File: src/rtl/mem_arbiter_if.sv
// ---------------------------------------------------------------------------
// mem_arbiter_if
//   Signal bundle between the two requesters, the arbiter and the single-port
//   memory.
//   Parameters: DATA_W (data width), ADDR_W (word address width).
//   Requester channel N (N = 0, 1):
//     rN_valid, rN_WR, rN_addr, rN_data_in  : request, held until rN_ready
//     rN_ready, rN_data_out, rN_err         : one-cycle completion
//   Memory port:
//     mem_valid, mem_WR, mem_addr, mem_data_in : command to memory
//     mem_data_out, mem_ready                  : response from memory
//   Modports:
//     slave  : the arbiter's view
//     master : the environment's view (requesters plus memory)
// ---------------------------------------------------------------------------
interface mem_arbiter_if #(
    parameter int DATA_W = 16,
    parameter int ADDR_W = 10
);
    logic              r0_valid;
    logic              r0_WR;
    logic [ADDR_W-1:0] r0_addr;
    logic [DATA_W-1:0] r0_data_in;
    logic              r0_ready;
    logic [DATA_W-1:0] r0_data_out;
    logic              r0_err;

    logic              r1_valid;
    logic              r1_WR;
    logic [ADDR_W-1:0] r1_addr;
    logic [DATA_W-1:0] r1_data_in;
    logic              r1_ready;
    logic [DATA_W-1:0] r1_data_out;
    logic              r1_err;

    logic              mem_valid;
    logic              mem_WR;
    logic [ADDR_W-1:0] mem_addr;
    logic [DATA_W-1:0] mem_data_in;
    logic [DATA_W-1:0] mem_data_out;
    logic              mem_ready;

    modport slave (
        input  r0_valid, r0_WR, r0_addr, r0_data_in,
        output r0_ready, r0_data_out, r0_err,
        input  r1_valid, r1_WR, r1_addr, r1_data_in,
        output r1_ready, r1_data_out, r1_err,
        output mem_valid, mem_WR, mem_addr, mem_data_in,
        input  mem_data_out, mem_ready
    );

    modport master (
        output r0_valid, r0_WR, r0_addr, r0_data_in,
        input  r0_ready, r0_data_out, r0_err,
        output r1_valid, r1_WR, r1_addr, r1_data_in,
        input  r1_ready, r1_data_out, r1_err,
        input  mem_valid, mem_WR, mem_addr, mem_data_in,
        output mem_data_out, mem_ready
    );
endinterface

File: src/rtl/mem_arbiter.sv
// ---------------------------------------------------------------------------
// mem_arbiter
//   Two-requester round-robin arbiter and sequencer in front of a single-port
//   memory. A granted request is latched into the mem_* registers and held
//   until the memory answers with mem_ready; the winner then gets a one-cycle
//   rN_ready pulse with the read data (0 for writes).
//
//   Ports:
//     clk   : clock, rising edge
//     reset : synchronous, active-high
//     bus   : mem_arbiter_if.slave (requester channels r0/r1, memory port)
//   Parameters:
//     DATA_W  : data width (16)
//     ADDR_W  : word address width (10)
//     TIMEOUT : BUSY cycles before abort, 2..255 (timeout build only)
//
//   Build option:
//     MEM_ARB_TIMEOUT_EN : when defined, a transaction still waiting after
//       TIMEOUT BUSY cycles is aborted and completes with rN_err=1 and
//       rN_data_out=0. When undefined, BUSY waits indefinitely and rN_err is 0.
// ---------------------------------------------------------------------------
module mem_arbiter #(
    parameter int DATA_W  = 16,
    parameter int ADDR_W  = 10,
    parameter int TIMEOUT = 16
) (
    input  logic         clk,
    input  logic         reset,
    mem_arbiter_if.slave bus
);
    if (TIMEOUT < 2 || TIMEOUT > 255) begin : g_timeout_range
        $error("mem_arbiter: TIMEOUT must lie in 2..255");
    end

    typedef enum logic [1:0] {IDLE, BUSY, DONE} state_t;

    state_t            state;
    logic              last;       // requester granted most recently
    logic              gnt;        // owner of the in-flight transaction
    logic              mem_valid_q;
    logic              mem_wr_q;
    logic [ADDR_W-1:0] mem_addr_q;
    logic [DATA_W-1:0] mem_din_q;
    logic              rdy_q  [2];
    logic [DATA_W-1:0] dout_q [2];

    // Round-robin choice; only meaningful when at least one valid is set.
    function automatic logic pick_gnt(input logic v0, input logic v1,
                                      input logic last_gnt);
        if (v0 && v1)
            return ~last_gnt;
        return v1 & ~v0;
    endfunction

    logic              nxt_gnt;
    logic              nxt_wr;
    logic [ADDR_W-1:0] nxt_addr;
    logic [DATA_W-1:0] nxt_data;
    logic [DATA_W-1:0] rsp_data;

    assign nxt_gnt  = pick_gnt(bus.r0_valid, bus.r1_valid, last);
    assign nxt_wr   = nxt_gnt ? bus.r1_WR      : bus.r0_WR;
    assign nxt_addr = nxt_gnt ? bus.r1_addr    : bus.r0_addr;
    assign nxt_data = nxt_gnt ? bus.r1_data_in : bus.r0_data_in;
    // Writes return zero rather than whatever the memory drives.
    assign rsp_data = mem_wr_q ? '0 : bus.mem_data_out;

`ifdef MEM_ARB_TIMEOUT_EN
    localparam logic [7:0] TCNT_LAST = 8'(TIMEOUT - 1);
    logic [7:0] tcnt;
    logic       err_q [2];
`endif

    always_ff @(posedge clk) begin
        if (reset) begin
            state       <= IDLE;
            last        <= 1'b1;
            gnt         <= 1'b0;
            mem_valid_q <= 1'b0;
            mem_wr_q    <= 1'b0;
            mem_addr_q  <= '0;
            mem_din_q   <= '0;
            for (int i = 0; i < 2; i++) begin
                rdy_q[i]  <= 1'b0;
                dout_q[i] <= '0;
            end
`ifdef MEM_ARB_TIMEOUT_EN
            tcnt <= '0;
            for (int i = 0; i < 2; i++)
                err_q[i] <= 1'b0;
`endif
        end else begin
            case (state)
                IDLE: begin
                    if (bus.r0_valid || bus.r1_valid) begin
                        gnt         <= nxt_gnt;
                        last        <= nxt_gnt;
                        mem_valid_q <= 1'b1;
                        mem_wr_q    <= nxt_wr;
                        mem_addr_q  <= nxt_addr;
                        mem_din_q   <= nxt_data;
                        state       <= BUSY;
`ifdef MEM_ARB_TIMEOUT_EN
                        tcnt <= '0;
`endif
                    end
                end
                BUSY: begin
                    // mem_ready in the limit cycle still counts as success.
                    if (bus.mem_ready) begin
                        mem_valid_q <= 1'b0;
                        rdy_q[gnt]  <= 1'b1;
                        dout_q[gnt] <= rsp_data;
                        state       <= DONE;
`ifdef MEM_ARB_TIMEOUT_EN
                        err_q[gnt]  <= 1'b0;
                    end else if (tcnt == TCNT_LAST) begin
                        mem_valid_q <= 1'b0;
                        rdy_q[gnt]  <= 1'b1;
                        dout_q[gnt] <= '0;
                        err_q[gnt]  <= 1'b1;
                        state       <= DONE;
                    end else begin
                        tcnt <= tcnt + 8'd1;
`endif
                    end
                end
                DONE: begin
                    rdy_q[gnt] <= 1'b0;
`ifdef MEM_ARB_TIMEOUT_EN
                    err_q[gnt] <= 1'b0;
`endif
                    state      <= IDLE;
                end
                default: state <= IDLE;
            endcase
        end
    end

    assign bus.mem_valid   = mem_valid_q;
    assign bus.mem_WR      = mem_wr_q;
    assign bus.mem_addr    = mem_addr_q;
    assign bus.mem_data_in = mem_din_q;
    assign bus.r0_ready    = rdy_q[0];
    assign bus.r1_ready    = rdy_q[1];
    assign bus.r0_data_out = dout_q[0];
    assign bus.r1_data_out = dout_q[1];
`ifdef MEM_ARB_TIMEOUT_EN
    assign bus.r0_err      = err_q[0];
    assign bus.r1_err      = err_q[1];
`else
    assign bus.r0_err      = 1'b0;
    assign bus.r1_err      = 1'b0;
`endif
endmodule

File: src/flat_wrapper.sv
// flat-port wrapper written by rule: the top's interface ports become plain ports
module mem_arbiter_flat 
#(
    parameter int DATA_W  = 16,
    parameter int ADDR_W  = 10,
    parameter int TIMEOUT = 16
)
  (clk, reset, bus_r0_valid, bus_r0_WR, bus_r0_addr, bus_r0_data_in, bus_r0_ready, bus_r0_data_out, bus_r0_err, bus_r1_valid, bus_r1_WR, bus_r1_addr, bus_r1_data_in, bus_r1_ready, bus_r1_data_out, bus_r1_err, bus_mem_valid, bus_mem_WR, bus_mem_addr, bus_mem_data_in, bus_mem_data_out, bus_mem_ready);
  mem_arbiter_if #(.DATA_W(DATA_W), .ADDR_W(ADDR_W)) bus_i ();
  input  logic clk;
  input  logic reset;
  input wire logic [$bits(bus_i.r0_valid)-1:0] bus_r0_valid;
  input wire logic [$bits(bus_i.r0_WR)-1:0] bus_r0_WR;
  input wire logic [$bits(bus_i.r0_addr)-1:0] bus_r0_addr;
  input wire logic [$bits(bus_i.r0_data_in)-1:0] bus_r0_data_in;
  output wire logic [$bits(bus_i.r0_ready)-1:0] bus_r0_ready;
  output wire logic [$bits(bus_i.r0_data_out)-1:0] bus_r0_data_out;
  output wire logic [$bits(bus_i.r0_err)-1:0] bus_r0_err;
  input wire logic [$bits(bus_i.r1_valid)-1:0] bus_r1_valid;
  input wire logic [$bits(bus_i.r1_WR)-1:0] bus_r1_WR;
  input wire logic [$bits(bus_i.r1_addr)-1:0] bus_r1_addr;
  input wire logic [$bits(bus_i.r1_data_in)-1:0] bus_r1_data_in;
  output wire logic [$bits(bus_i.r1_ready)-1:0] bus_r1_ready;
  output wire logic [$bits(bus_i.r1_data_out)-1:0] bus_r1_data_out;
  output wire logic [$bits(bus_i.r1_err)-1:0] bus_r1_err;
  output wire logic [$bits(bus_i.mem_valid)-1:0] bus_mem_valid;
  output wire logic [$bits(bus_i.mem_WR)-1:0] bus_mem_WR;
  output wire logic [$bits(bus_i.mem_addr)-1:0] bus_mem_addr;
  output wire logic [$bits(bus_i.mem_data_in)-1:0] bus_mem_data_in;
  input wire logic [$bits(bus_i.mem_data_out)-1:0] bus_mem_data_out;
  input wire logic [$bits(bus_i.mem_ready)-1:0] bus_mem_ready;
  assign bus_i.r0_valid = bus_r0_valid;
  assign bus_i.r0_WR = bus_r0_WR;
  assign bus_i.r0_addr = bus_r0_addr;
  assign bus_i.r0_data_in = bus_r0_data_in;
  assign bus_r0_ready = bus_i.r0_ready;
  assign bus_r0_data_out = bus_i.r0_data_out;
  assign bus_r0_err = bus_i.r0_err;
  assign bus_i.r1_valid = bus_r1_valid;
  assign bus_i.r1_WR = bus_r1_WR;
  assign bus_i.r1_addr = bus_r1_addr;
  assign bus_i.r1_data_in = bus_r1_data_in;
  assign bus_r1_ready = bus_i.r1_ready;
  assign bus_r1_data_out = bus_i.r1_data_out;
  assign bus_r1_err = bus_i.r1_err;
  assign bus_mem_valid = bus_i.mem_valid;
  assign bus_mem_WR = bus_i.mem_WR;
  assign bus_mem_addr = bus_i.mem_addr;
  assign bus_mem_data_in = bus_i.mem_data_in;
  assign bus_i.mem_data_out = bus_mem_data_out;
  assign bus_i.mem_ready = bus_mem_ready;
  mem_arbiter #(.DATA_W(DATA_W), .ADDR_W(ADDR_W), .TIMEOUT(TIMEOUT)) u_core (.clk(clk), .reset(reset), .bus(bus_i));
endmodule
File: config.mk
export PLATFORM = asap7
export DESIGN_NAME = mem_arbiter_flat
export DESIGN_NICKNAME = d
export VERILOG_FILES = /design/src/rtl/mem_arbiter_if.sv /design/src/rtl/mem_arbiter.sv /design/src/flat_wrapper.sv
export SDC_FILE = /design/constraint.sdc
export NUM_CORES = 1
export LEC_CHECK = 0
export ABC_AREA = 1
export BUFFER_PORTS_ARGS = -buffer_cell BUFx2_ASAP7_75t_R
export CAP_MARGIN = 15
export CORE_UTILIZATION = 52
export CORNER = BC
export DETAILED_ROUTE_END_ITERATION = 10
export PLACE_DENSITY = 0.81
export SETUP_SLACK_MARGIN = 50.0
export SLEW_MARGIN = 10
export SYNTH_ARGS = -nofsm -noshare
export SYNTH_HDL_FRONTEND = slang
export SYNTH_SLANG_ARGS = --single-unit
File: constraint.sdc
# times in ps, capacitances in fF
create_clock -name clk -period 230 [get_ports clk]
set_clock_uncertainty 20 [all_clocks]
set_input_delay 23 -clock clk [delete_from_list [all_inputs] [get_ports clk]]
set_output_delay 23 -clock clk [all_outputs]
set_load 2 [all_outputs]
==> results_dict.tcl, run 1 <==
set metrics [dict create \
    status "finished clean" \
    drv_slew 0 \
    synth.most_common_cell "NAND2x1" \
    hold_violations 0 \
    numCtsBuffers 9 \
    start_util_pct 53.9 \
    vdd.ir_drop.worst_v 0.00558 \
    maxSlewHeadroom_pct 75.1 \
    stdcell_area_um2 80.5 \
    fin_crit_ps 178 \
    area_growth_syn_to_layout_pct 53.7 \
    power.internal_mw 0.814 \
    crit_path_max_fanout 30 \
    maxCapViolations 0 \
    multi_input_comb_area_um2 27.4 \
    synth_top_area_share_pct 36.8 \
    synthArstFlopShare_pct 0 \
    final.setup.worst_slack_ps 52.5 \
    ys_seq_area_share_pct 36.8 \
    grt_max_degree 32 \
    comb_power_share_pct 32.8 \
    synth_commonest_cells "93 x NAND2x1, 66 x DFFHQNx1, 65 x INVx1" \
    cts_tree "done" \
    synthTopCellsByArea "DFFHQNx1 37%, NAND2x1 16%, AOI21x1 13%" \
    routabilityCongestion 0.530 \
    required_ps 245 \
    tightest_slew_ps 79.5 \
    rows 36 \
    slowest_delay_ps 54 \
    critical_path.top_delay_family "flip-flops" \
    r2r_end "u_core.bus.mem_data_in[2]$_SDFFE_PP0P_" \
    cp-start-kind "flop" \
    rsz0062_at_grt "false" \
    critPathArrivalTime_ps 193 \
    synth_top_area_cell "DFFHQNx1" \
    grt_pass1_wl_mm 2.06 \
    hp-class "input port to flop" \
    synth_warnings 1 \
    postSynthAreaPerCell_um2 0.128 \
    worst-path-buf-inv 1 \
    stdcell_count 828 \
    p_clk_share_pct 26.7 \
    placedCellCount 605 \
    route.antenna.remaining_nets 0 \
    cts.sink_count 66 \
    critical_path_class "flop to flop" \
    cpMaxStageDelayCell "DFFHQNx2" \
    path_cells "NAND2x1, NOR2x1, BUFx6f, OAI21x1, AOI21x1" \
    dp_hpwl_um 800 \
    fp.dieH_um 12.0 \
    grt_pass1_vias 4540 \
    clk_latency_ps 46 \
    m3_wirelength_um 782 \
    grt-ovfl-total 0 \
    cts-htree-levels 3 \
    max_freq_mhz 5630 \
    nFillCells 378 \
    hp-start "bus_mem_data_out[15]" \
    r2r_slack_ps 52 \
    fin_util_pct 82.9 \
    fin_crit_sh_pct 77.2 \
    holdWs_ps 1.14 \
    m4_length_um 166 \
    seq_area_um2 19.3 \
    antenna_cells 0 \
    ys_types 20 \
    clk_pin_slew_ps 24 \
    num_vias 4942 \
    p_total_mw 1.20 \
    drt-initial-drc-count 36 \
    wl_mm 1.52 \
    drive_gt1_share_pct 53.7 \
    min_path_cells 5 \
    grt_util_all_layers_pct 11.0 \
    wl_m2_um 474 \
    syn_inst 410 \
    firstDrtPassIters 4 \
    die_x_um 12.0 \
    portBuffers 136 \
    p_sw_share_pct 32.2 \
    synth_area_um2 52.4 \
    setup_viol 0 \
    route.detailed.drc 0 \
    dpl_cell_area_um2 63.1 \
    synth-main-ff-cell "DFFHQNx1" \
    cts_buffer_depth 2 \
    avgRoutedWirePerCell_um 1.84 \
    preCtsSetupSlack_ps 37.4 \
    synth_seq_cells 66 \
    nNetsFinal 826 \
    power_leakage_nw 48.0 \
    r2r_cells 5 \
    setup_tns_ps 0 \
    netSwitchingPower_mw 0.386 \
    cts_root_buffer "BUFx2" \
    p_seq_share_pct 40.5 \
    dieArea_um2 145 \
    r2r_start "u_core.state[1]$_SDFFE_PP0P_" \
    cp-end-kind "flop" \
    powerDensity_mw_per_mm2 14900 \
    io_pins 139 \
    vias_per_cell 5.97 \
    min_to "u_core.dout_q[1][15]$_SDFFCE_PN0P_" \
    core-area_um2 97.1 \
]
==> what timing repair did <==
item / 4_1_cts / 5_1_grt
setup buffers: 5 / 2
setup endpoints to repair: 45 / 40
resized for setup: 9 / 7
hold buffers: 127 / 73
endpoints found under the hold margin: 64 / 33
pin swaps: 1 / 2
==> registers in the layout, summed over array words and instances (netlist names) <==
signal,cells
u_core.bus.mem_addr,10
u_core.bus.mem_WR,1
u_core.gnt,1
u_core.state,2
u_core.last,1
u_core.bus.mem_valid,1
u_core.bus.mem_data_in,16
u_core.dout_q,32
u_core.rdy_q,2
==> layout make-up <==
class                           instances  share of cell area (%)
Tie cell                                2                   0.109
Tap cell                               72                    2.61
Sequential cell                        66                    24.0
Timing Repair Buffer                  355                    33.2
Multi-Input combinational cell        248                    34.0
Inverter                               69                    3.99
Clock buffer                           16                    2.10
==> cell usage in the layout, fill, tap and decap left out, drive strengths merged <==
master,instances
BUF,371
NAND2,101
INV,69
DFFHQN,66
AOI21,58
NAND3,34
OAI21,29
AND2,17
NOR2,6
TIELO,2
OR3,1
AO21,1
OA21,1
==> worst reg2reg max path: cells and delay by family, from the launching register on <==
kind,cells,stage delay [ps]
simple gates,2,27
flops,1,54
buf+inv,1,29
compound gates,2,36
==> how the worst max path moves through the flow <==
stage               slack (ps)                                       to                         start  cells past startpoint
global route                49  u_core.bus.mem_data_in[10]$_SDFFE_PP0P_  u_core.state[1]$_SDFFE_PP0P_                      5
CTS                         51        u_core.bus.mem_valid$_SDFFE_PP0P_  u_core.state[1]$_SDFFE_PP0P_                      5
detailed placement          37                  u_core.gnt$_SDFFE_PP0P_  u_core.state[1]$_SDFFE_PP0P_                      5
global placement            40                  u_core.gnt$_SDFFE_PP0P_  u_core.state[1]$_SDFFE_PP0P_                      5
floorplan                   50       u_core.dout_q[0][15]$_SDFFCE_PN0P_  u_core.state[1]$_SDFFE_PP0P_                      6
finish                      52   u_core.bus.mem_data_in[2]$_SDFFE_PP0P_  u_core.state[1]$_SDFFE_PP0P_                      5
==> power groups by stage <==
| stage | sequential, mW | clock, mW | combinational (mW) |
|---|---|---|---|
| finish | 0.486 | 0.321 | 0.394 |
| global route | 0.488 | 0.334 | 0.407 |
| CTS | 0.485 | 0.318 | 0.347 |
| detailed placement | 0.505 | 0 | 0.292 |
| global placement | 0.504 | 0 | 0.289 |
| floorplan | 0.501 | 0 | 0.220 |
==> cell families after synthesis <==
logic type	count (synthesis)	share of synthesized area, %
simple gates	159	32.4
buf+inv	95	11.0
compound gates	89	19.7
flops	66	36.8
other cells	1	0.0835
==> per-layer routing <==
| metal | global-route usage (%) | part of all wire (%) | vias to the layer above |
|---|---|---|---|
| M1 | - | - | 1941 |
| M2 | 20.6 | 31 | 2511 |
| M3 | 23.2 | 51 | 394 |
| M4 | 4.64 | 11 | 96 |
| M5 | 5.25 | 6.5 | 0 |
| M6 | 0 | 0 | 0 |
| M7 | 0 | 0 | - |
No activity file was read; power rests on OpenSTA's default activity.
==> run 2: changes to the inputs <==
clock period = 170 ps   (was 230 ps; I/O delays follow)
==> results_dict.tcl, run 2 <==
set metrics [dict create \
    cts.sink_count 66 \
    routabilityCongestion 0.545 \
    crit_endpoint "u_core.dout_q[1][14]$_SDFFCE_PN0P_/D" \
    portBuffers 136 \
    stop_stage "5_1_grt" \
    status "did not finish" \
    error "[ERROR DPL-0033] detailed placement checks failed during check placement." \
    io_pins 139 \
    synthArstFlopShare_pct 0 \
    ys_types 20 \
    cts_buffer_depth 2 \
    grt_max_degree 28 \
    preCtsSetupSlack_ps -2.14 \
    synth_commonest_cells "93 x NAND2x1, 66 x DFFHQNx1, 65 x INVx1" \
    rows 36 \
    fp.dieH_um 12.0 \
    synth_area_um2 52.4 \
    syn_inst 410 \
    synth-main-ff-cell "DFFHQNx1" \
    dp_hpwl_um 850 \
    cts_root_buffer "BUFx2" \
    postSynthAreaPerCell_um2 0.128 \
    die_x_um 12.0 \
    start_util_pct 53.9 \
    placedCellCount 622 \
    synth_top_area_cell "DFFHQNx1" \
    ys_seq_area_share_pct 36.8 \
    cts-htree-levels 3 \
    synth_top_area_share_pct 36.8 \
    numCtsBuffers 9 \
    synth.most_common_cell "NAND2x1" \
    worst-ep-kind "sequential cell input" \
    synth_warnings 1 \
    synthTopCellsByArea "DFFHQNx1 37%, NAND2x1 16%, AOI21x1 13%" \
    synth_seq_cells 66 \
]
==> run 2: metrics by stage <==
| step | util, % | hold WS (ps) | cell area [um2] |
|---|---|---|---|
| floorplan | - | -0.0423 | 53.8 |
| global placement | 68.2 | 14.0 | 66.2 |
| detailed placement | 68.2 | 14.3 | 66.2 |
| CTS | 86.3 | -35.4 | 83.8 |
==> run 2: kinds of logic after synthesis <==
| kind of cell | Yosys count | synth area share, % |
|---|---|---|
| AO/OA/AOI/OAI | 89 | 19.7 |
| buffers and inverters | 95 | 11.0 |
| flip-flops | 66 | 36.8 |
| other | 1 | 0.0835 |
| AND/OR/NAND/NOR | 159 | 32.4 |
==> run 2: timing repair <==
item / in CTS
gates resized for setup: 72
hold buffers: 139
endpoints found under the setup margin: 128
pin swaps: 6
setup buffers: 52
hold endpoints to repair: 65
gates cloned: 0
==> run 3: changes to the inputs <==
CORE_UTILIZATION = 40   (was 52)
PLACE_DENSITY = unset   (was 0.81)
PLACE_DENSITY_LB_ADDON = 0.15   (was unset)
SETUP_SLACK_MARGIN = unset   (was 50.0)
==> results_dict.tcl, run 3 (same netlist as run 1, synthesis figures left out) <==
set metrics [dict create \
    r2r_start "u_core.state[1]$_SDFFE_PP0P_" \
    r2r_cells 5 \
    routabilityCongestion 0.542 \
    max_freq_mhz 5760 \
    cts_tree "done" \
    vias_per_cell 5.50 \
    cpMaxStageDelayCell "DFFHQNx2" \
    fin_util_pct 64.3 \
    die_x_um 13.4 \
    core-area_um2 129 \
    numCtsBuffers 9 \
    route.detailed.drc 0 \
    start_util_pct 40.5 \
    num_vias 4792 \
    cp-end-kind "flop" \
    io_pins 139 \
    p_total_mw 1.57 \
    maxSlewHeadroom_pct 79.0 \
    cts-htree-levels 3 \
    grt_util_all_layers_pct 8.46 \
    drt-initial-drc-count 50 \
    stdcell_count 872 \
    avgRoutedWirePerCell_um 1.56 \
    fin_crit_sh_pct 102 \
    grt_pass1_vias 4516 \
    critical_path_class "flop to flop" \
    required_ps 183 \
    layout_commonest_cell "BUFx2" \
    firstDrtPassIters 4 \
    rsz0062_at_grt "true" \
    antenna_cells 0 \
    use_m3_pct 16.5 \
    cts.sink_count 66 \
    r2r_slack_ps -4 \
    cts_buffer_depth 2 \
    nNetsFinal 861 \
    drv_slew 0 \
    wl_mm 1.36 \
    critPathArrivalTime_ps 187 \
    min_path_cells 5 \
    cp_common_cell "NAND2x1" \
    hold_violations 0 \
    cts_root_buffer "BUFx4" \
    m2_usage_pct 15.9 \
    fin_crit_ps 174 \
    preCtsSetupSlack_ps -3.87 \
    final.setup.worst_slack_ps -3.58 \
    area_growth_syn_to_layout_pct 58.7 \
    tightest_slew_ps 67.3 \
    path_cells "NAND2x1, NOR2x1, BUFx10, NAND2x1, NAND3x1" \
    layout.cells.most_common_list "370 x BUFx2, 93 x NAND2x1, 65 x INVx1, 65 x DFFHQNx1, 58 x AOI21x1" \
    largest_register "u_core.dout_q" \
    min_to "u_core.bus.mem_data_in[0]$_SDFFE_PP0P_" \
    largest_reg_flops 32 \
    nFillCells 659 \
    maxCapViolations 0 \
    grt_busiest_layer "M3" \
    crit_path_max_fanout 30 \
    power_leakage_nw 49.5 \
    clk_latency_ps 46 \
    cp-start-kind "flop" \
    dieArea_um2 181 \
    rows 42 \
    status "finished with violations" \
    placedCellCount 625 \
    powerDensity_mw_per_mm2 18900 \
    hp-start "bus_r1_valid" \
    grt_pass1_wl_mm 1.94 \
    setup_viol 2 \
    grt-ovfl-total 0 \
    grt_max_degree 31 \
    clk_pin_slew_ps 15 \
    use_m4_pct 4.30 \
    route.antenna.remaining_nets 0 \
    portBuffers 136 \
    drive_gt1_share_pct 55.3 \
    r2r_end "u_core.last$_SDFFE_PP1P_" \
    violations "negative setup slack" \
    slowest_delay_ps 52 \
    dp_hpwl_um 807 \
    fp.dieH_um 13.4 \
    hp-class "input port to flop" \
    vdd.ir_drop.worst_v 0.00612 \
]
-- run 3: worst max-delay path by stage --
| stage | startpoint | end | slack (ps) | cells after the start |
|---|---|---|---|---|
| floorplan | u_core.state[0]$_SDFFE_PP0P_ | u_core.dout_q[0][15]$_SDFFCE_PN0P_ | -10 | 7 |
| global placement | u_core.state[1]$_SDFFE_PP0P_ | u_core.gnt$_SDFFE_PP0P_ | -3 | 5 |
| detailed placement | u_core.state[1]$_SDFFE_PP0P_ | u_core.gnt$_SDFFE_PP0P_ | -4 | 5 |
| CTS | u_core.state[1]$_SDFFE_PP0P_ | u_core.last$_SDFFE_PP1P_ | 1 | 6 |
| global route | u_core.state[1]$_SDFFE_PP0P_ | u_core.last$_SDFFE_PP1P_ | -12 | 5 |
| finish | u_core.state[1]$_SDFFE_PP0P_ | u_core.last$_SDFFE_PP1P_ | -4 | 5 |
-- run 3: area by class of cell --
cell class                 instances  area (um2)  area share [%]
timing repair buffer             390        29.5            35.6
multi-input combinational        248        27.3            32.9
sequential                        66        19.3            23.2
inverter                          69        3.15            3.79
tap                               84        2.45            2.95
clock buffer                      13        1.30            1.56
tie                                2      0.0875           0.105
-- run 3: per-stage QoR --
stage / hold slack, ps / area, um2 / setup TNS [ps]
after floorplan: 1.25 / 52.5 / -193
after global placement: 13.9 / 64.5 / -6.24
after detailed placement: 14.2 / 64.5 / -9.75
after CTS: -36.0 / 75.5 / 0
after global routing: -0.0483 / 83.1 / -145
final: 0.913 / 83.1 / -6.71
-- run 3: power breakdown --
group          internal (mW)  switching, mW  total (mW)  leakage, nW
clock network          0.169          0.199       0.368        0.946
logic                  0.252          0.288       0.540         37.8
registers              0.645         0.0142       0.659         10.8
total                   1.07          0.501        1.57         49.5
-- run 3: worst max-delay path: cells and delay by family, from the launching register on --
kind / cells / cell delay, ps
buf+inv: 1 / 26
flops: 1 / 51
simple gates: 4 / 52
-- run 3: layer usage --
| metal | share of wire [%] | routed length (um) | vias up |
|---|---|---|---|
| M7 | 0 | 0 | - |
| M6 | 0 | 0 | 0 |
| M5 | 6.5 | 89 | 0 |
| M4 | 10 | 138 | 85 |
| M3 | 50 | 681 | 267 |
| M2 | 33 | 455 | 2432 |
| M1 | - | - | 2008 |
-- run 3: timing repair --
item | in CTS | in global routing
cloned | 0 | 1
setup buffers | 1 | 0
resized for setup | 3 | 5
hold buffers | 130 | 102
pin swaps | 1 | 9
setup endpoints to repair | 3 | 47
endpoints found under the hold margin | 64 | 27
==> run 4: changes to the inputs <==
CELL_PAD_IN_SITES_DETAIL_PLACEMENT = 1   (was unset)
CELL_PAD_IN_SITES_GLOBAL_PLACEMENT = 1   (was unset)
CORE_UTILIZATION = 39   (was 40)
==> results_dict.tcl, run 4 (same netlist as run 1, synthesis figures left out) <==
set metrics [dict create \
    drt-initial-drc-count 27 \
    fin_crit_sh_pct 103 \
    route.detailed.drc 0 \
    setup_tns_ps -19.0 \
    grt_util_all_layers_pct 9.38 \
    largest_reg_flops 32 \
    rsz0062_at_grt "true" \
    drv_slew 0 \
    cts_root_buffer "BUFx4" \
    stdcell_count 865 \
    cts.sink_count 66 \
    die_x_um 13.6 \
    numCtsBuffers 9 \
    cts-htree-levels 3 \
    cts_tree "done" \
    avgRoutedWirePerCell_um 2.01 \
    required_ps 188 \
    power_leakage_nw 50.2 \
    r2r_cells 7 \
    placedCellCount 626 \
    dp_hpwl_um 876 \
    antenna_cells 0 \
    cts_buffer_depth 2 \
    hold_violations 0 \
    route.antenna.remaining_nets 0 \
    nFillCells 1144 \
    fp.dieH_um 13.6 \
    r2r_start "u_core.last$_SDFFE_PP1P_" \
    crit_path_start "u_core.last$_SDFFE_PP1P_" \
    clk_latency_ps 46 \
    grt_max_degree 31 \
    cp-end-kind "flop" \
    p_seq_share_pct 39.1 \
    maxCapViolations 0 \
    violations "negative setup slack" \
    r2r_end "u_core.bus.mem_data_in[8]$_SDFFE_PP0P_" \
    drive_gt1_share_pct 55.6 \
    critPathArrivalTime_ps 192 \
    layout.cells.most_common_list "355 x BUFx2, 89 x NAND2x1, 65 x DFFHQNx1, 64 x INVx1, 58 x AOI21x1" \
    layout_commonest_cell "BUFx2" \
    crit_path_end "u_core.bus.mem_data_in[8]$_SDFFE_PP0P_" \
    clk_pin_slew_ps 15 \
    io_pins 139 \
    wl_mm 1.74 \
    firstDrtPassIters 3 \
    vdd.ir_drop.worst_v 0.00719 \
    netSwitchingPower_mw 0.533 \
    area_growth_syn_to_layout_pct 59.3 \
    critical_path_class "flop to flop" \
    comb_power_share_pct 32.9 \
    p_clk_share_pct 28.0 \
    portBuffers 136 \
    r2r_slack_ps -4 \
    power.internal_mw 1.16 \
    hp-class "input port to flop" \
    grt_pass1_wl_mm 2.16 \
    preCtsSetupSlack_ps -4.30 \
    start_util_pct 40.0 \
    vias_per_cell 5.81 \
    num_vias 5024 \
    fin_crit_ps 174 \
    core-area_um2 131 \
    crit_path_max_fanout 28 \
    max_freq_mhz 5730 \
    maxSlewHeadroom_pct 76.4 \
    dieArea_um2 185 \
    final.setup.worst_slack_ps -4.38 \
    grt_pass1_vias 4644 \
    largest_register "u_core.dout_q" \
    routabilityCongestion 0.533 \
    setup_viol 11 \
    powerDensity_mw_per_mm2 20300 \
    grt-ovfl-total 0 \
    status "finished with violations" \
    p_sw_share_pct 31.5 \
    rows 42 \
    cp-start-kind "flop" \
    tightest_slew_ps 75.4 \
    nNetsFinal 851 \
]
[run 4: cell types whose count changed in the layout (fill, tap and decap cells not counted), moves of 2 or more]
| cell | before | now |
|---|---|---|
| NAND2x1 | 93 | 89 |
| BUFx3 | 9 | 13 |
| BUFx2 | 370 | 355 |
| BUFx12 | 0 | 2 |
| NAND2x2 | 8 | 12 |
| BUFx4f | 3 | 5 |
[run 4: stage by stage]
stage                     hold WS [ps]  total power [mW]  instance area, um2  utilization [%]
after global placement            13.9              1.09                64.6             49.3
after detailed placement          14.3              1.09                64.6             49.3
after CTS                        -35.4              1.62                76.2             58.1
final                             2.38              1.69                83.4             63.6
after global routing             0.768              1.73                83.4             63.6
after floorplan                   1.25             0.979                52.5                -
[run 4: worst min-delay path by stage]
stage | start | to | slack (ps) | cells after the start
2_1_floorplan | bus_r0_WR | u_core.bus.mem_WR$_SDFFE_PP0P_ | 1 | 2
3_3_place_gp | bus_r0_addr[2] | u_core.bus.mem_addr[2]$_SDFFE_PP0P_ | 14 | 3
3_5_place_dp | bus_r0_data_in[11] | u_core.bus.mem_data_in[11]$_SDFFE_PP0P_ | 14 | 3
4_1_cts | bus_r1_data_in[13] | u_core.bus.mem_data_in[13]$_SDFFE_PP0P_ | -35 | 3
5_1_grt | bus_r0_WR | u_core.bus.mem_WR$_SDFFE_PP0P_ | 0.8 | 6
6_report | bus_r0_data_in[8] | u_core.bus.mem_data_in[8]$_SDFFE_PP0P_ | 2 | 6
[run 4: layer usage]
layer  up-vias  global-route usage (%)  wire length, um
M1        1991                       -                -
M2        2642                    17.8              583
M3         293                    19.6              902
M4          98                    4.22              158
M5           0                    4.07               97
M6           0                       0                0
M7           -                       0                0
[run 4: critical path, cell delays in order, from the launching register on]
cell,delay (ps)
DFFHQNx1,40
INVx2,8
NAND2x1,12
NAND2x2,12
INVx4,24
NAND2x1,11
BUFx2,17
AOI21x1,9
[run 4: final cells by class]
class                      count  area, um2  area share (%)
tap                           84       2.45            2.94
clock buffer                  16       1.88            2.26
multi-input combinational    248       27.5            33.0
sequential                    66       19.3            23.1
tie                            2     0.0875           0.105
inverter                      69       3.15            3.78
timing repair buffer         380       29.0            34.8
[run 4: repair_timing]
action / 4_1_cts / 5_1_grt
hold buffers: 130 / 88
hold endpoints to repair: 64 / 27
cloned: 0 / 3
resized for setup: 2 / 12
setup buffers: 1 / 1
setup endpoints to repair: 3 / 44
pin swaps: 0 / 14
[run 4: power groups by stage]
stage / sequential (mW) / clock, mW / combinational (mW)
after global placement: 0.678 / 0 / 0.413
final: 0.661 / 0.474 / 0.556
after global routing: 0.662 / 0.492 / 0.578
after floorplan: 0.678 / 0 / 0.301
after CTS: 0.659 / 0.477 / 0.485
after detailed placement: 0.679 / 0 / 0.416
